`config.mk`:
```
export PLATFORM = asap7
export DESIGN_NAME = fetch_port_flat
export DESIGN_NICKNAME = d
export VERILOG_FILES = /design/src/rtl/fetch_port_if.sv /design/src/rtl/fetch_port.sv /design/src/flat_wrapper.sv
export SDC_FILE = /design/constraint.sdc
export NUM_CORES = 1
export LEC_CHECK = 0
export BUFFER_PORTS_ARGS = -buffer_cell BUFx2_ASAP7_75t_R
export CORE_MARGIN = 1.5
export CORE_UTILIZATION = 55
export CORNER = TC
export DETAILED_ROUTE_END_ITERATION = 10
export GPL_TIMING_DRIVEN = 0
export PLACE_DENSITY = 0.8
export SYNTH_ARGS = -nofsm -noshare
export SYNTH_HDL_FRONTEND = slang
export SYNTH_SLANG_ARGS = --single-unit
```
`constraint.sdc`:
```
# times in ps, capacitances in fF
create_clock -name clk -period 420 [get_ports clk]
set_input_delay 84 -clock clk [delete_from_list [all_inputs] [get_ports clk]]
set_output_delay 84 -clock clk [all_outputs]
set_load 1 [all_outputs]
```
`src/rtl/fetch_port_if.sv`:
```
// fetch_port_if: single-outstanding instruction read bus between fetch_port and memory.
// Signals: mem_req/mem_addr (request, held until ack), mem_ack/mem_rdata (completion + data).
// Modports: master = fetch_port side, slave = memory side.
interface fetch_port_if;
  logic        mem_req;
  logic [15:0] mem_addr;
  logic        mem_ack;
  logic [15:0] mem_rdata;

  modport master (output mem_req, output mem_addr, input mem_ack, input mem_rdata);
  modport slave  (input mem_req, input mem_addr, output mem_ack, output mem_rdata);
endinterface

```
`src/rtl/fetch_port.sv`:
```
// fetch_port: 2-entry fully associative word buffer feeding fetch_opc/prefetch_opc to the fetch unit.
// Latency: hits are combinational; each miss costs 1 lookup cycle + bus latency + 1 (ack-cycle hit with bypass).
// Backpressure: hold stalls the fetch unit until both words hit; the bus carries one request, held until mem_ack.
// Ports: clk, a_rst (sync, active high); pc_in/pf_in lookup addresses (bit 0 ignored); flush drops both entries;
//        fetch_opc/prefetch_opc/hold to the fetch unit; bus (fetch_port_if.master) to memory.
// Option: define FETCH_PORT_BYPASS_EN to forward mem_rdata in the ack cycle and chain the second fill directly.
module fetch_port (
  input  logic         clk,
  input  logic         a_rst,
  input  logic [15:0]  pc_in,
  input  logic [15:0]  pf_in,
  input  logic         flush,
  output logic [15:0]  fetch_opc,
  output logic [15:0]  prefetch_opc,
  output logic         hold,
  fetch_port_if.master bus
);

  typedef enum logic [1:0] {IDLE, RD_PC, RD_PF} state_t;

  state_t           state, state_nxt;
  logic [1:0]       valid, valid_nxt;
  logic [1:0][14:0] tag, tag_nxt;
  logic [1:0][15:0] data, data_nxt;
  logic             req_q, req_nxt;
  logic [15:0]      addr_q, addr_nxt;
  logic [14:0]      req_tag, req_tag_nxt;
  logic             victim, victim_nxt;
  logic             flush_pend, flush_pend_nxt;

  logic [14:0] pc_tag, pf_tag;
  logic [1:0]  m_pc, m_pf;
  logic        hit_pc, hit_pf;
  logic        fill_live;
  logic        bp_pc, bp_pf;

  assign pc_tag = pc_in[15:1];
  assign pf_tag = pf_in[15:1];

  assign m_pc[0] = valid[0] && (tag[0] == pc_tag);
  assign m_pc[1] = valid[1] && (tag[1] == pc_tag);
  assign m_pf[0] = valid[0] && (tag[0] == pf_tag);
  assign m_pf[1] = valid[1] && (tag[1] == pf_tag);
  assign hit_pc  = |m_pc;
  assign hit_pf  = |m_pf;

  // A completing fill whose data will actually be written (not killed by a flush).
  assign fill_live = (state != IDLE) && bus.mem_ack && !flush_pend && !flush;

`ifdef FETCH_PORT_BYPASS_EN
  assign bp_pc = fill_live && (req_tag == pc_tag);
  assign bp_pf = fill_live && (req_tag == pf_tag);
`else
  assign bp_pc = 1'b0;
  assign bp_pf = 1'b0;
`endif

  // Entry 0 wins on a double match.
  always_comb begin
    fetch_opc = 16'h0000;
    if (hit_pc)     fetch_opc = m_pc[0] ? data[0] : data[1];
    else if (bp_pc) fetch_opc = bus.mem_rdata;
  end

  always_comb begin
    prefetch_opc = 16'h0000;
    if (hit_pf)     prefetch_opc = m_pf[0] ? data[0] : data[1];
    else if (bp_pf) prefetch_opc = bus.mem_rdata;
  end

  assign hold = ~((hit_pc | bp_pc) & (hit_pf | bp_pf));

  assign bus.mem_req  = req_q;
  assign bus.mem_addr = addr_q;

  // Pick the entry that does not hold the other word we still need; dflt when neither does.
  function automatic logic pick_victim(input logic [1:0] keep, input logic dflt);
    if (keep[0])      return 1'b1;
    else if (keep[1]) return 1'b0;
    else              return dflt;
  endfunction

`ifdef FETCH_PORT_BYPASS_EN
  // Hit status as it will be after the current fill is written into the victim slot.
  logic pc_after, pf_after;
  assign pc_after = bp_pc || m_pc[~victim];
  assign pf_after = bp_pf || m_pf[~victim];
`endif

  always_comb begin
    state_nxt      = state;
    valid_nxt      = valid;
    tag_nxt        = tag;
    data_nxt       = data;
    req_nxt        = req_q;
    addr_nxt       = addr_q;
    req_tag_nxt    = req_tag;
    victim_nxt     = victim;
    flush_pend_nxt = flush_pend;

    if (flush) valid_nxt = 2'b00;

    case (state)
      IDLE: begin
        if (!hit_pc) begin
          state_nxt   = RD_PC;
          req_nxt     = 1'b1;
          addr_nxt    = {pc_tag, 1'b0};
          req_tag_nxt = pc_tag;
          victim_nxt  = pick_victim(m_pf, 1'b0);
        end else if (!hit_pf) begin
          state_nxt   = RD_PF;
          req_nxt     = 1'b1;
          addr_nxt    = {pf_tag, 1'b0};
          req_tag_nxt = pf_tag;
          victim_nxt  = pick_victim(m_pc, 1'b1);
        end
      end
      RD_PC, RD_PF: begin
        // A flush mid-transfer lets the bus cycle finish but poisons its write.
        if (flush) flush_pend_nxt = 1'b1;
        if (bus.mem_ack) begin
          state_nxt      = IDLE;
          req_nxt        = 1'b0;
          flush_pend_nxt = 1'b0;
          if (fill_live) begin
            valid_nxt[victim] = 1'b1;
            tag_nxt[victim]   = req_tag;
            data_nxt[victim]  = bus.mem_rdata;
`ifdef FETCH_PORT_BYPASS_EN
            // Skip the lookup cycle: go straight to the prefetch fill when it is the only miss left.
            if (pc_after && !pf_after) begin
              state_nxt   = RD_PF;
              req_nxt     = 1'b1;
              addr_nxt    = {pf_tag, 1'b0};
              req_tag_nxt = pf_tag;
              victim_nxt  = bp_pc ? ~victim : victim;
            end
`endif
          end
        end
      end
      default: state_nxt = IDLE;
    endcase
  end

  always_ff @(posedge clk) begin
    if (a_rst) begin
      state      <= IDLE;
      valid      <= 2'b00;
      tag        <= '0;
      data       <= '0;
      req_q      <= 1'b0;
      addr_q     <= 16'h0000;
      req_tag    <= 15'h0000;
      victim     <= 1'b0;
      flush_pend <= 1'b0;
    end else begin
      state      <= state_nxt;
      valid      <= valid_nxt;
      tag        <= tag_nxt;
      data       <= data_nxt;
      req_q      <= req_nxt;
      addr_q     <= addr_nxt;
      req_tag    <= req_tag_nxt;
      victim     <= victim_nxt;
      flush_pend <= flush_pend_nxt;
    end
  end

endmodule

```
`src/flat_wrapper.sv`:
```
// flat-port wrapper written by rule: the top's interface ports become plain ports
module fetch_port_flat 
  (clk, a_rst, pc_in, pf_in, flush, fetch_opc, prefetch_opc, hold, bus_mem_req, bus_mem_addr, bus_mem_ack, bus_mem_rdata);
  fetch_port_if bus_i ();
  input  logic clk;
  input  logic a_rst;
  input  logic [15:0] pc_in;
  input  logic [15:0] pf_in;
  input  logic flush;
  output logic [15:0] fetch_opc;
  output logic [15:0] prefetch_opc;
  output logic hold;
  output wire logic [$bits(bus_i.mem_req)-1:0] bus_mem_req;
  output wire logic [$bits(bus_i.mem_addr)-1:0] bus_mem_addr;
  input wire logic [$bits(bus_i.mem_ack)-1:0] bus_mem_ack;
  input wire logic [$bits(bus_i.mem_rdata)-1:0] bus_mem_rdata;
  assign bus_mem_req = bus_i.mem_req;
  assign bus_mem_addr = bus_i.mem_addr;
  assign bus_i.mem_ack = bus_mem_ack;
  assign bus_i.mem_rdata = bus_mem_rdata;
  fetch_port u_core (.clk(clk), .a_rst(a_rst), .pc_in(pc_in), .pf_in(pf_in), .flush(flush), .fetch_opc(fetch_opc), .prefetch_opc(prefetch_opc), .hold(hold), .bus(bus_i));
endmodule
```
`asap7_excerpts/config.mk`:
```
# Some lines of asap7/config.mk
# The design's config.mk overrides what is set with ?=.
export DONT_USE_CELLS          = *x1p*_ASAP7* *xp*_ASAP7*
export DONT_USE_CELLS          += SDF* ICG*
export MIN_ROUTING_LAYER       ?= M2
export MIN_CLK_ROUTING_LAYER   ?= M4
export MAX_ROUTING_LAYER       ?= M7
```
`asap7_excerpts/tech.lef`:
```
# Some lines of asap7/lef/asap7_tech_1x_201209.lef
LAYER M2
  TYPE ROUTING ;
  DIRECTION HORIZONTAL ;
  WIDTH 0.018 ;
  PITCH 0.045 0.036 ;
END M2
LAYER M3
  TYPE ROUTING ;
  DIRECTION VERTICAL ;
  PITCH 0.036 ;
  WIDTH 0.018 ;
END M3
LAYER M4
  TYPE ROUTING ;
  DIRECTION HORIZONTAL ;
  PITCH 0.048 ;
  WIDTH 0.024 ;
END M4
LAYER M5
  TYPE ROUTING ;
  DIRECTION VERTICAL ;
  PITCH 0.048 ;
  WIDTH 0.024 ;
END M5
LAYER M6
  TYPE ROUTING ;
  DIRECTION HORIZONTAL ;
  PITCH 0.064 ;
  WIDTH 0.032 ;
END M6
LAYER M7
  TYPE ROUTING ;
  DIRECTION VERTICAL ;
  PITCH 0.064 ;
  WIDTH 0.032 ;
  TYPE ROUTING ;
  DIRECTION VERTICAL ;
END M7
# Some lines of asap7/lef/asap7sc7p5t_28_R_1x_220121a.lef
SITE asap7sc7p5t
  CLASS CORE ;
  SIZE 0.054 BY 0.270 ;
END asap7sc7p5t
```
`asap7_excerpts/setRC.tcl`:
```
# Some lines of asap7/setRC.tcl
# kohm/um and fF/um, for estimates until the routed wires are extracted.
set_layer_rc -layer M2 -resistance 4.62311E-02 -capacitance 1.84542E-01
set_layer_rc -layer M3 -resistance 3.63251E-02 -capacitance 1.53955E-01
set_layer_rc -layer M4 -resistance 2.03083E-02 -capacitance 1.89434E-01
set_layer_rc -layer M5 -resistance 1.93005E-02 -capacitance 1.71593E-01
set_layer_rc -layer M6 -resistance 1.18619E-02 -capacitance 1.76146E-01
set_layer_rc -layer M7 -resistance 1.25311E-02 -capacitance 1.47030E-01
set_wire_rc -signal -resistance 3.23151E-02 -capacitance 1.73323E-01
set_wire_rc -clock -resistance 5.13971E-02 -capacitance 1.44549E-01
```
`asap7_excerpts/cells.lib`:
```
/* Parts of the Liberty data used for synthesis and timing (excerpt, values as in the source). It
   holds, for a selection of cell families, the type with the most instances after synthesis (run
   1). It also covers part of the worst setup path after synthesis (run 1). Delay tables are given
   for some arcs of that path, cut to the rows and columns near its slews and loads. Of an arc's
   conditions, only those that set its delay on the path are kept. All files have the units and
   conditions of the first. Other cells, attributes and tables are omitted. */
/* asap7/lib/NLDM/asap7sc7p5t_INVBUF_RVT_TT_nldm_220122.lib.gz */
library (asap7sc7p5t_INVBUF_RVT_TT_nldm_211120) {
  delay_model : table_lookup;
  capacitive_load_unit (1,ff);
  leakage_power_unit : "1pW";
  time_unit : "1ps";
  voltage_unit : "1V";
  nom_temperature : 25;
  nom_voltage : 0.7;
  operating_conditions (PVT_0P7V_25C) {
    process : 1;
    temperature : 25;
    voltage : 0.7;
  }
  lu_table_template (delay_template_7x7_x1) {
    variable_1 : input_net_transition;
    variable_2 : total_output_net_capacitance;
  }
  cell (BUFx2_ASAP7_75t_R) {
    area : 0.0729;
    pin (Y) {
      direction : output;
      function : "A";
      timing () {
        related_pin : "A";
        timing_sense : positive_unate;
        timing_type : combinational;
        cell_rise (delay_template_7x7_x1) {
          index_1 ("40, 80, 160");
          index_2 ("2.88, 5.76, 11.52");
          values ( \
            "31.04, 37.1229, 48.6769", \
            "38.488, 44.615, 56.2311", \
            "48.4698, 54.6971, 66.3408" \
          );
        }
      }
    }
    pin (A) {
      direction : input;
      capacitance : 0.534279;
    }
  }
  cell (INVx1_ASAP7_75t_R) {
    area : 0.04374;
    leakage_power () {
      value : 51.1588;
    }
    pin (Y) {
      direction : output;
      function : "!A";
    }
    pin (A) {
      direction : input;
      capacitance : 0.619928;
    }
  }
}
/* asap7/lib/NLDM/asap7sc7p5t_OA_RVT_TT_nldm_211120.lib.gz */
library (asap7sc7p5t_OA_RVT_TT_nldm_211120) {
  lu_table_template (delay_template_7x7_x1) {
    variable_1 : input_net_transition;
    variable_2 : total_output_net_capacitance;
  }
  cell (OA211x2_ASAP7_75t_R) {
    area : 0.11664;
    leakage_power () {
      value : 158.446;
    }
    pin (Y) {
      direction : output;
      function : "(A1 * B * C) + (A2 * B * C)";
      timing () {
        related_pin : "B";
        timing_sense : positive_unate;
        timing_type : combinational;
        when : "(A1 * !A2 * C)";
        cell_rise (delay_template_7x7_x1) {
          index_1 ("10, 20, 40, 80");
          index_2 ("1.44, 2.88");
          values ( \
            "28.1596, 32.3016", \
            "30.5514, 34.6914", \
            "35.2752, 39.3389", \
            "41.9264, 46.1961" \
          );
        }
      }
    }
    pin (A1) {
      direction : input;
      capacitance : 0.488092;
    }
    pin (A2) {
      direction : input;
      capacitance : 0.516908;
    }
    pin (B) {
      direction : input;
      capacitance : 0.393812;
    }
    pin (C) {
      direction : input;
      capacitance : 0.404454;
    }
  }
  cell (OAI21x1_ASAP7_75t_R) {
    area : 0.11664;
    pin (Y) {
      direction : output;
      function : "(!A1 * !A2) + (!B)";
      timing () {
        related_pin : "B";
        timing_sense : negative_unate;
        timing_type : combinational;
        when : "(!A1 * A2)";
        cell_rise (delay_template_7x7_x1) {
          index_1 ("5, 10, 20");
          index_2 ("2.88, 5.76");
          values ( \
            "10.3578, 16.1743", \
            "12.1412, 17.976", \
            "15.8883, 21.7398" \
          );
        }
      }
    }
    pin (A1) {
      direction : input;
      capacitance : 1.1124;
    }
    pin (A2) {
      direction : input;
      capacitance : 0.952497;
    }
    pin (B) {
      direction : input;
      capacitance : 1.25069;
    }
  }
}
/* asap7/lib/NLDM/asap7sc7p5t_SEQ_RVT_TT_nldm_220123.lib */
library (asap7sc7p5t_SEQ_RVT_TT_nldm_220123) {
  cell (DFFHQNx1_ASAP7_75t_R) {
    area : 0.2916;
    leakage_power () {
      value : 229.737;
    }
    pin (QN) {
      direction : output;
      function : "IQN";
    }
    pin (CLK) {
      direction : input;
      capacitance : 0.474736;
    }
    pin (D) {
      direction : input;
      capacitance : 0.558822;
    }
    ff (IQN,IQNN) {
      clocked_on : "CLK";
      next_state : "!D";
    }
  }
}
/* asap7/lib/NLDM/asap7sc7p5t_SIMPLE_RVT_TT_nldm_211120.lib.gz */
library (asap7sc7p5t_SIMPLE_RVT_TT_nldm_211120) {
  lu_table_template (delay_template_7x7_x1) {
    variable_1 : input_net_transition;
    variable_2 : total_output_net_capacitance;
  }
  cell (NAND2x1_ASAP7_75t_R) {
    area : 0.08748;
    leakage_power () {
      value : 91.2355;
    }
    pin (Y) {
      direction : output;
      function : "(!A) + (!B)";
    }
    pin (A) {
      direction : input;
      capacitance : 0.990183;
    }
    pin (B) {
      direction : input;
      capacitance : 0.990331;
    }
  }
  cell (OR4x1_ASAP7_75t_R) {
    area : 0.10206;
    pin (Y) {
      direction : output;
      function : "(A) + (B) + (C) + (D)";
      timing () {
        related_pin : "B";
        timing_sense : positive_unate;
        timing_type : combinational;
        cell_fall (delay_template_7x7_x1) {
          index_1 ("10, 20");
          index_2 ("0.72, 1.44, 2.88");
          values ( \
            "35.3552, 39.434, 46.0291", \
            "37.5363, 41.6042, 48.1986" \
          );
        }
      }
    }
    pin (A) {
      direction : input;
      capacitance : 0.596175;
    }
    pin (B) {
      direction : input;
      capacitance : 0.551855;
    }
    pin (C) {
      direction : input;
      capacitance : 0.547777;
    }
    pin (D) {
      direction : input;
      capacitance : 0.567232;
    }
  }
  cell (OR5x1_ASAP7_75t_R) {
    area : 0.11664;
    pin (Y) {
      direction : output;
      function : "(A) + (B) + (C) + (D) + (E)";
      timing () {
        related_pin : "B";
        timing_sense : positive_unate;
        timing_type : combinational;
        cell_fall (delay_template_7x7_x1) {
          index_1 ("5, 10");
          index_2 ("0.72, 1.44, 2.88");
          values ( \
            "40.2912, 44.8073, 52.0783", \
            "41.3453, 45.8883, 53.1285" \
          );
        }
      }
    }
    pin (A) {
      direction : input;
      capacitance : 0.516661;
    }
    pin (B) {
      direction : input;
      capacitance : 0.469667;
    }
    pin (C) {
      direction : input;
      capacitance : 0.468006;
    }
    pin (D) {
      direction : input;
      capacitance : 0.468636;
    }
    pin (E) {
      direction : input;
      capacitance : 0.505944;
    }
  }
  cell (XNOR2x2_ASAP7_75t_R) {
    area : 0.16038;
    pin (Y) {
      direction : output;
      function : "(A * B) + (!A * !B)";
      timing () {
        related_pin : "B";
        timing_sense : negative_unate;
        timing_type : combinational;
        when : "!A";
        cell_fall (delay_template_7x7_x1) {
          index_1 ("5, 10");
          index_2 ("1.44, 2.88");
          values ( \
            "34.1295, 37.7838", \
            "35.6131, 39.2336" \
          );
        }
      }
    }
    pin (A) {
      direction : input;
      capacitance : 0.972655;
    }
    pin (B) {
      direction : input;
      capacitance : 0.940348;
    }
  }
}
```
== The excerpt's cells in the synthesized netlist (run 1) ==
Cells by type
  DFFHQNx1: number 84, area of all instances 24.494 sq um
  OA211x2: number 81, area of all instances 9.448 sq um
  NAND2x1: number 74, area of all instances 6.474 sq um
  INVx1: number 42, area of all instances 1.837 sq um
  BUFx2: number 37, area of all instances 2.697 sq um
  OAI21x1: number 17, area of all instances 1.983 sq um
  XNOR2x2: number 15, area of all instances 2.406 sq um
  OR4x1: number 8, area of all instances 0.816 sq um
  OR5x1: number 1, area of all instances 0.117 sq um
  types not in the excerpt (27): number 169, area of all instances 19.333 sq um
  total: number 528, area of all instances 69.605 sq um

== Worst setup path after synthesis (run 1), arc by arc ==
No wires, ideal clock.
Launch
  path type: input port to output port
  input arrival: 84.0 ps
Arc by arc
  XNOR2x2: pins B to Y, edge in and out rise to fall, slew at the input 0.0 ps, load capacitance 0.47 fF, cell delay 30.2 ps
  OR5x1: pins B to Y, edge in and out fall to fall, slew at the input 9.0 ps, load capacitance 0.55 fF, cell delay 40.1 ps
  OR4x1: pins B to Y, edge in and out fall to fall, slew at the input 14.9 ps, load capacitance 0.63 fF, cell delay 35.9 ps
  BUFx3: pins A to Y, edge in and out fall to fall, slew at the input 13.4 ps, load capacitance 5.97 fF, cell delay 25.8 ps
  OAI21x1: pins B to Y, edge in and out fall to rise, slew at the input 18.0 ps, load capacitance 5.26 fF, cell delay 19.9 ps
  BUFx2: pins A to Y, edge in and out rise to rise, slew at the input 52.8 ps, load capacitance 3.94 fF, cell delay 35.7 ps
  OA211x2: pins B to Y, edge in and out rise to rise, slew at the input 22.2 ps, load capacitance 1.00 fF, cell delay 29.8 ps
At the end point
  data arrival time: 301.4 ps
  required time: 336.0 ps
  path slack: 34.6 ps

==> results of run 1 <==
==> power breakdown <==
group,leakage [nW],internal [mW],switching [mW]
Sequential,18.6,0.247,0.00784
Combinational,64.4,0.0419,0.0391
Clock,2.23,0.0678,0.0875
Total,85.2,0.357,0.134
==> cell families after synthesis <==
group / after synthesis
AO/OA/AOI/OAI: 161
XOR/XNOR: 37
buffers and inverters: 82
flip-flops: 84
other: 1
AND/OR/NAND/NOR: 163
==> worst register-to-register path: cells and delay by family (launching register included) <==
family | cells | stage delay, ps
flops | 1 | 72
buf+inv | 4 | 113
simple gates | 2 | 75
compound gates | 4 | 136
==> cells in the final DEF (no fill, tap or decap), types with 3 or more instances in the layout <==
cell / n
AND4x1: 5
OAI21x1: 17
AO21x1: 9
BUFx6f: 8
AND2x2: 4
NOR2x1: 27
AND3x1: 3
DFFHQNx1: 84
OR3x1: 34
INVx1: 42
OR2x2: 3
OA21x2: 4
XOR2x2: 19
BUFx4: 9
BUFx2: 96
OA211x2: 81
AO22x1: 22
OR4x1: 8
NAND2x1: 72
AO22x2: 10
BUFx4f: 3
OAI22x1: 4
XNOR2x2: 15
BUFx3: 66
==> state kept, by name, summed over array words and instances (netlist names) <==
name / flops
u_core.bus.mem_req: 1
u_core.data: 32
u_core.victim: 1
u_core.tag: 30
u_core.flush_pend: 1
u_core.valid: 2
u_core.state: 2
u_core.bus.mem_addr: 15
==> metrics by stage <==
stage	std cells	cell area, um^2	TNS, ps	power, mW	hold slack (ps)
final	758	85.29	-1247	0.4916	47.67
after global routing	758	85.29	-1465	0.5027	44.40
after CTS	755	85.02	-1058	0.4902	47.30
after detailed placement	707	79.07	-731.6	0.3417	68.92
after global placement	707	79.07	-679.5	0.3408	66.97
after floorplan	528	69.60	0	0.3164	64.29
==> repair_timing <==
action,4_1_cts,5_1_grt
setup buffers,29,3
setup endpoints to repair,33,33
hold endpoints to repair,0,0
pin swaps,14,5
cloned,3,0
gates resized for setup,59,1
==> path summary, 6_finish.rpt <==
check                                                      from                                    to  slack [ps]
worst min-delay path                           bus_mem_rdata[7]          u_core.data[23]$_SDFFE_PP0P_          48
worst max-delay path                u_core.tag[13]$_SDFFE_PP0P_                       prefetch_opc[9]         -48
worst max register to register      u_core.tag[13]$_SDFFE_PP0P_  u_core.bus.mem_addr[13]$_SDFFE_PP0P_          12
worst min register to register  u_core.bus.mem_req$_SDFFE_PP0P_       u_core.bus.mem_req$_SDFFE_PP0P_          68
==> cell type report <==
class | count | area share, %
multi-input cells | 361 | 47.56
flip-flops and latches | 84 | 28.72
repair buffers | 132 | 12.63
plain buffers | 40 | 3.983
well taps | 82 | 2.803
inverters | 42 | 2.154
clock buffers | 12 | 1.692
clock inverters | 4 | 0.4103
tie cells | 1 | 0.05128
==> routing by layer <==
metal  GRT usage [%]  up-vias  part of all wire, %
M7                 0        -                    0
M6                 0        0                    0
M5             3.805        2                  4.1
M4             2.979       82                   13
M3             22.74      469                   48
M2             26.34     3163                   35
M1                 -     2159                    -
==> key figures, run 1 <==
Worst setup path
  – Crit path max-delay family: compound AO/OA/AOI/OAI gates
  – Worst setup path class: reg -> out
  – Arrival time at the worst endpoint: 384 ps
  – Buffers & Inverters on Critical Path: 3
  – Element type at the critical path start: flip-flop
  – Worst path required time: 336 ps
  – Worst Path Max Fanout: 7
  – CP max stage delay: 72 ps
  – Reg2Reg Depth: 10
  – Critical Path Sink Type: output pin
  – CP max stage cell: DFFHQNx1
  – CP cell instances: AO222x2 > OR4x1 > OR4x1 > BUFx6f > OAI21x1 > BUFx3 > OA211x2 > BUFx3
  – Crit. path cell count: 8

Detailed routing
  – Vias per inst: 7.751
  – Final routed DRC violation total: 0
  – Wire length on M2: 666 um
  – Vias: 5875
  – WL M3: 916 um
  – WL per Instance: 2.512 um
  – M4 wire len: 241 um
  – DRT Pass-1 Iters: 4
  – DRT antenna net count: 0
  – Initial DRC count: 124
  – Routed wire length: 1.904 mm

Floorplanning
  – Die Wd: 14.25 um
  – Die height: 14.25 um
  – Initial Utilization: 55.98%
  – Die footprint: 203.0 um^2
  – Core region area: 124.3 um^2
  – IO Count: 102
  – FP Rows: 41

Finish
  – FF+latch area: 24.49 um^2
  – Multi-input logic area: 40.56 um^2
  – # fillers: 647
  – # nets final: 723
  – Area Growth Syn to Fin: 22.54%
  – # diodes: 0
  – Final core occ: 68.60%
  – Layout cell share with drive strength beyond 1: 49.26%

STA
  – Fin worst setup slack: -48.33 ps
  – Rel. slew slack: 76.94%
  – Hold Vio Cnt, Final: 0
  – Worst-Margin Slew: 73.80 ps
  – Final period util: 111.5%
  – Fmax: 2135 MHz
  – Final setup viols: 33
  – Post-route minimum period: 468.3 ps
  – RSZ-0062 raised after global routing: true
  – Final Max Tran Viols: 0
  – Clk_skew: 5.499 ps

Clocking
  – CTS Buffer Depth: 2
  – Htree depth: 3
  – CTS tree: done
  – CTS Sinks: 84
  – # hold bufs at CTS: 0
  – CTS clk-pin slew, worst paths: 27 ps
  – Clock Latency Late Sink: 67 ps
  – Clock root cell: BUFx4
  – CTS buffer count: 9

Yosys
  – Synth Warn #: 1
  – Cell Area, Synth: 69.61 um^2
  – Ys async rst share: 0%
  – Synth cell types: 36
  – Post-synthesis adder-cell area fraction: 0%
  – XOR/XNOR Fraction of Synth Area: 8.588%
  – Cell taking the most area after synthesis: DFFHQNx1
  – Post-synth top area share: 35.19%
  – #FFs+latches synth: 84
  – Synth area leaders: DFFHQNx1 35%, OA211x2 14%, NAND2x1 9.3%
  – Post-synthesis sequential area ratio: 35.19%
  – Top-count cell post-synth: DFFHQNx1
  – Mapped Nets: 580
  – Post-synthesis simple-gate area fraction: 20.86%
  – Syn avg cell area: 0.1318 um^2
  – Largest family of logic cells by synthesized area: compound AO/OA/AOI/OAI gates
  – Top cells by count, synth: 84 x DFFHQNx1, 81 x OA211x2, 74 x NAND2x1, 42 x INVx1, 37 x BUFx2
  – Synth Flop Type: DFFHQNx1
  – Post-synthesis compound-gate area fraction: 28.40%
  – Gate count of the mapped netlist: 528

Min path
  – Hold path depth: 2
  – Hold crit path type: in -> reg

Global routing
  – Largest net degree at the start of global routing: 15
  – First-pass GRT wire length: 2.857 mm
  – Remaining global-route overflow: 0
  – GRT Overall Usage: 11.45%
  – Via count of the first global-routing pass: 5456

Power
  – Power per cell area: 5764 nW/um^2
  – Leak: 85.25 nW
  – Peak supply drop: 3770 uV

Placed design
  – I/O Buffers: 97
  – Post-DP HPWL: 1.369 mm
  – GP Congestion: 0.6149
  – Worst slack, placed: -41.26 ps

Status
  – Outcome: complete, but fails checks
  – Failing checks: setup timing

Job
  – Max cap viols: 0
No activity file was read; power rests on OpenSTA's default activity.
==> run 2, diff against run 1 <==
--- a/config.mk
+++ b/config.mk
@@ -9,6 +9,7 @@
 export CORE_MARGIN = 1.5
 export CORE_UTILIZATION = 55
 export CORNER = TC
+export CTS_BUF_LIST = BUFx4_ASAP7_75t_R BUFx8_ASAP7_75t_R
 export DETAILED_ROUTE_END_ITERATION = 10
 export GPL_TIMING_DRIVEN = 0
 export PLACE_DENSITY = 0.8
==> run 2 against run 1 <==
Against the previous run:
- the flow still finishes with violations (setup timing)
- via count is 1.1% higher
- count of clock-buffer cells in the layout is 2 lower
- sequential power hardly changed
- non-clock buffer count stayed put
- die area stayed put
- register-to-register slack hardly changed
- critical path type unchanged
- largest cell class unchanged
- first-iteration DRC count is 8.1% higher
- cell area is 0.27% lower
- flip-flop and latch count stayed put
==> key figures, run 2 (synthesis results as in run 1) <==
Status
  – Outcome: complete, but fails checks
  – Failing checks: setup timing

Clocking
  – # hold bufs at CTS: 0
  – Clock root cell: BUFx4
  – CTS buffer count: 9
  – Clock Latency Late Sink: 67 ps
  – CTS Sinks: 84
  – CTS Buffer Depth: 2
  – Htree depth: 3
  – CTS clk-pin slew, worst paths: 27 ps
  – CTS tree: done

Global routing
  – Largest net degree at the start of global routing: 15
  – Remaining global-route overflow: 0
  – M4 usage: 2.979%
  – Most Crowded Layer GR: M2
  – GRT Overall Usage: 11.44%
  – Via count of the first global-routing pass: 5447
  – Routing usage on M2: 26.31%
  – GR Util M3: 22.75%
  – First-pass GRT wire length: 2.855 mm

STA
  – Fmax: 2128 MHz
  – Post-route minimum period: 469.9 ps
  – Fin worst setup slack: -49.89 ps
  – Clk_skew: 5.360 ps
  – Final setup viols: 33
  – Final period util: 111.9%
  – Setup TNS Final: -1296 ps
  – Final Max Tran Viols: 0
  – RSZ-0062 raised after global routing: true
  – Worst-Margin Slew: 71.09 ps
  – Hold Vio Cnt, Final: 0
  – Rel. slew slack: 77.78%

Detailed routing
  – DRT antenna net count: 0
  – WL M3: 919 um
  – Routed wire length: 1.906 mm
  – Final routed DRC violation total: 0
  – Wire length on M2: 652 um
  – Vias per inst: 7.835
  – M4 wire len: 251 um
  – DRT Pass-1 Iters: 4
  – WL per Instance: 2.515 um
  – Vias: 5939
  – Initial DRC count: 134

Finish
  – Non-Filler Instances: 758
  – Commonest non-fill, non-tap cell in the layout: BUFx2
  – Final core occ: 68.41%
  – Layout cell share with drive strength beyond 1: 49.26%
  – # diodes: 0
  – Post-route cell area: 85.06 um^2
  – Max FFs per register: 32
  – Most flops, register: u_core.data
  – Most frequent cells in the layout: 96 x BUFx2, 84 x DFFHQNx1, 81 x OA211x2, 72 x NAND2x1, 66 x BUFx3
  – # nets final: 723
  – Area Growth Syn to Fin: 22.20%

Placed design
  – Placed cells: 707
  – I/O Buffers: 97
  – GP Congestion: 0.6149
  – Cell Area, Placed: 79.07 um^2
  – Worst slack, placed: -41.26 ps
  – Post-DP HPWL: 1.369 mm

Min path
  – Hold crit path type: in -> reg

Worst setup path
  – Worst setup path class: reg -> out
  – Critical Path Sink Type: output pin
  – Arrival time at the worst endpoint: 386 ps
  – Element type at the critical path start: flip-flop
  – Worst Path Max Fanout: 7
  – Worst path required time: 336 ps

Job
  – Max cap viols: 0

Power
  – Power per cell area: 5598 nW/um^2
  – Psw: 0.1340 mW
  – Peak supply drop: 4098 uV
  – Switching Fraction: 28.14%
  – Share of total power in combinational logic: 17.0%
  – P_int: 0.3421 mW
  – Reg power frac: 53.6%
  – Clk pwr share: 29.4%
  – Leak: 84.84 nW

Floorplanning
  – Die footprint: 203.0 um^2
  – IO Count: 102
  – FP Rows: 41
  – Initial Utilization: 55.98%
  – Die height: 14.25 um
  – Die Wd: 14.25 um
  – Core region area: 124.3 um^2
-- run 2: cell types whose count changed in the layout (fill, tap and decap cells not counted) --
cell and delta:
BUFx10 -2, BUFx4f -1, BUFx8 +1, INVx2 +2
-- run 2: per-layer routing --
layer,up-vias,part of all wire [%]
M6,0,0
M5,2,4.4
M2,3165,34
M7,-,0
M1,2159,-
M4,89,13
M3,524,48
-- run 2: worst paths after layout --
check	start	to	slack, ps	cells after the start
max	u_core.tag[13]$_SDFFE_PP0P_	prefetch_opc[9]	-50	8
min	bus_mem_rdata[4]	u_core.data[20]$_SDFFE_PP0P_	47	2
max reg2reg	u_core.tag[13]$_SDFFE_PP0P_	u_core.bus.mem_addr[13]$_SDFFE_PP0P_	12	10
min reg2reg	u_core.bus.mem_req$_SDFFE_PP0P_	u_core.bus.mem_req$_SDFFE_PP0P_	68	2
-- run 2: worst max-delay path: stages (launching register included) --
cell,delay [ps]
DFFHQNx1,73
AO222x2,50
OR4x1,35
OR4x1,39
BUFx6f,24
OAI21x1,17
BUFx3,31
OA211x2,29
BUFx3,18
-- run 2: through the flow --
stage / power (mW) / hold slack, ps
detailed placement: 0.3417 / 68.92
global placement: 0.3408 / 66.97
finish: 0.4762 / 47.16
CTS: 0.4750 / 47.31
floorplan: 0.3164 / 64.29
global route: 0.4876 / 44.25
-- run 2: layout make-up --
| cell class | instances | area (um^2) |
|---|---|---|
| plain buffers | 40 | 3.397 |
| clock buffers | 10 | 1.094 |
| clock inverters | 6 | 0.4666 |
| fillers | 646 | 39.28 |
| inverters | 42 | 1.837 |
| multi-input cells | 361 | 40.56 |
| flip-flops and latches | 84 | 24.49 |
| well taps | 82 | 2.391 |
| tie cells | 1 | 0.04374 |
| repair buffers | 132 | 10.77 |
-- run 2: power groups by stage --
stage / sequential (mW) / clock, mW / combinational, mW
2_1_floorplan: 0.265 / 0 / 0.0511
3_3_place_gp: 0.266 / 0 / 0.0747
3_5_place_dp: 0.266 / 0 / 0.0755
4_1_cts: 0.255 / 0.140 / 0.0798
5_1_grt: 0.256 / 0.148 / 0.0840
6_report: 0.255 / 0.140 / 0.0810
-- run 2: timing repair --
action                                  in CTS  in global routing
pin swaps                                   14                  5
endpoints found under the setup margin      33                 33
cloned                                       3                  0
gates resized for setup                     59                  1
setup buffers                               29                  3
==> run 3, diff against run 2 <==
--- a/config.mk
+++ b/config.mk
@@ -5,7 +5,7 @@
 export SDC_FILE = /design/constraint.sdc
 export NUM_CORES = 1
 export LEC_CHECK = 0
-export BUFFER_PORTS_ARGS = -buffer_cell BUFx2_ASAP7_75t_R
+export BUFFER_PORTS_ARGS = -buffer_cell BUFx3_ASAP7_75t_R
 export CORE_MARGIN = 1.5
 export CORE_UTILIZATION = 55
 export CORNER = TC
==> run 3 against run 2 <==
Against the previous run:
- the flow still finishes with violations (setup timing)
- via count shrank 2.5%
- clock skew shrank 0.93 ps
- first-iteration DRC count grew 14%
- global-route usage shrank 0.066 points
- final cell count shrank 0.40%
- critical path depth is the same
- sequential share of layout area shrank 0.26 points
- sequential power is essentially flat
- cell area grew 0.93%
- combinational power grew 3.8%
- non-clock buffer count shrank 2
- critical endpoint is now prefetch_opc[10]
==> key figures, run 3 (synthesis results as in run 1) <==
Status
  – Outcome: complete, but fails checks
  – Failing checks: setup timing

Worst setup path
  – Worst Path Max Fanout: 7
  – FF-to-FF setup slack: 14 ps
  – R2R Path Start: u_core.tag[13]$_SDFFE_PP0P_
  – Reg2reg end: u_core.bus.mem_addr[6]$_SDFFE_PP0P_
  – Worst setup path class: reg -> out
  – Element type at the critical path start: flip-flop
  – Worst path required time: 336 ps
  – Reg2Reg Depth: 10
  – Arrival time at the worst endpoint: 382 ps
  – Critical Path Sink Type: output pin

Finish
  – Area Growth Syn to Fin: 23.33%
  – # diodes: 0
  – FF+latch area: 24.49 um^2
  – Max FFs per register: 32
  – Commonest non-fill, non-tap cell in the layout: BUFx3
  – # fillers: 645
  – Most frequent cells in the layout: 130 x BUFx3, 84 x DFFHQNx1, 81 x OA211x2, 72 x NAND2x1, 42 x INVx1
  – Most flops, register: u_core.data
  – # nets final: 721
  – Multi-input logic area: 40.56 um^2
  – Non-Filler Instances: 755
  – Layout cell share with drive strength beyond 1: 49.03%

Global routing
  – Largest net degree at the start of global routing: 14
  – Via count of the first global-routing pass: 5393
  – GRT Overall Usage: 11.38%
  – Remaining global-route overflow: 0
  – First-pass GRT wire length: 2.844 mm

Floorplanning
  – FP Rows: 41
  – Die height: 14.25 um
  – Core region area: 124.3 um^2
  – Die Wd: 14.25 um
  – IO Count: 102
  – Initial Utilization: 55.98%
  – Die footprint: 203.0 um^2

STA
  – Final setup viols: 33
  – Worst-Margin Slew: 76.09 ps
  – Rel. slew slack: 76.22%
  – Fmax: 2148 MHz
  – Final period util: 110.8%
  – RSZ-0062 raised after global routing: true
  – Hold Vio Cnt, Final: 0
  – Post-route minimum period: 465.6 ps
  – Clk_skew: 4.426 ps
  – Final Max Tran Viols: 0
  – Setup TNS Final: -1204 ps
  – Fin worst setup slack: -45.57 ps

Power
  – Psw: 0.1291 mW
  – Share of total power in combinational logic: 17.5%
  – Peak supply drop: 3596 uV
  – Leak: 87.06 nW
  – Switching Fraction: 26.90%
  – Reg power frac: 53.2%
  – Power per cell area: 5593 nW/um^2
  – Clk pwr share: 29.2%
  – P_int: 0.3509 mW

Min path
  – Hold path depth: 3
  – WHS Endpoint: u_core.flush_pend$_SDFFE_PP0P_
  – Hold crit path type: in -> reg
  – Hold path startpoint: bus_mem_ack

Clocking
  – Clock root cell: BUFx4
  – CTS Sinks: 84
  – Clock Latency Late Sink: 66 ps
  – CTS buffer count: 9
  – CTS Buffer Depth: 2
  – CTS tree: done
  – CTS clk-pin slew, worst paths: 26 ps
  – Htree depth: 3

Placed design
  – I/O Buffers: 97
  – Post-DP HPWL: 1.375 mm
  – Worst slack, placed: -30.04 ps
  – GP Congestion: 0.6108
  – Placed cells: 707

Detailed routing
  – WL per Instance: 2.505 um
  – Vias per inst: 7.670
  – DRT Pass-1 Iters: 4
  – M4 wire len: 224 um
  – WL M3: 910 um
  – Initial DRC count: 153
  – Vias: 5791
  – Final routed DRC violation total: 0
  – Routed wire length: 1.891 mm
  – Wire length on M2: 675 um
  – DRT antenna net count: 0

Job
  – Max cap viols: 0
-- run 3: changes by cell type in the layout (fill, tap and decap cells not counted), sizes merged --
cell,delta
BUF,-1
INV,-2
-- run 3: worst max path at each step --
stage,startpoint,endpoint,slack [ps],depth (start not counted)
3_3_place_gp,pf_in[12],prefetch_opc[10],-33,9
6_report,u_core.tag[13]$_SDFFE_PP0P_,prefetch_opc[10],-46,8
5_1_grt,u_core.tag[13]$_SDFFE_PP0P_,prefetch_opc[14],-50,8
2_1_floorplan,pf_in[12],prefetch_opc[10],35,7
4_1_cts,u_core.tag[13]$_SDFFE_PP0P_,prefetch_opc[10],-41,8
3_5_place_dp,pf_in[12],prefetch_opc[10],-30,9
-- run 3: through the flow --
stage          cell area, um^2  power (mW)  utilization [%]  hold WS (ps)
2_1_floorplan            69.60      0.3164                -         64.29
3_3_place_gp             80.48      0.3451            64.73         66.88
3_5_place_dp             80.48      0.3459            64.73         67.01
4_1_cts                  85.67      0.4786            68.90         43.88
5_1_grt                  85.85      0.4903            69.04         42.12
6_report                 85.85      0.4801            69.04         45.20
-- run 3: power groups by stage --
stage | combinational, mW | clock (mW) | sequential, mW
floorplan | 0.0511 | 0 | 0.265
global placement | 0.0789 | 0 | 0.266
detailed placement | 0.0796 | 0 | 0.266
CTS | 0.0831 | 0.140 | 0.256
global route | 0.0871 | 0.147 | 0.256
finish | 0.0841 | 0.140 | 0.256
-- run 3: repair_timing --
item / in CTS / in global routing
gates cloned: 3 / 0
gates resized for setup: 28 / 0
hold buffers: 0 / 0
pin swaps: 17 / 5
hold endpoints to repair: 0 / 0
setup buffers: 28 / 2
setup endpoints to repair: 33 / 33
-- run 3: per-layer routing --
metal  vias to the layer above  global-route usage (%)  share of wire (%)
M7                           -                       0                  0
M6                           0                       0                  0
M5                           0                   3.867                4.2
M4                          79                   2.780                 12
M3                         462                   22.75                 48
M2                        3098                   26.09                 36
M1                        2152                       -                  -
-- run 3: final cells by class --
class,count,share of cell area (%)
buffer,40,3.940
clock buffer,11,1.478
clock inverter,4,0.3397
inverter,42,2.140
multi-input combinational,361,47.25
sequential,84,28.53
tap,82,2.785
tie,1,0.05095
timing repair buffer,130,13.49
-- run 3: critical path, stage by stage (launching register included) --
cell and delay (ps):
DFFHQNx1 72, AO222x2 51, OR4x1 34, OR4x1 40, BUFx6f 24, OAI21x1 16
BUFx3 30, OA211x2 28, BUFx3 18
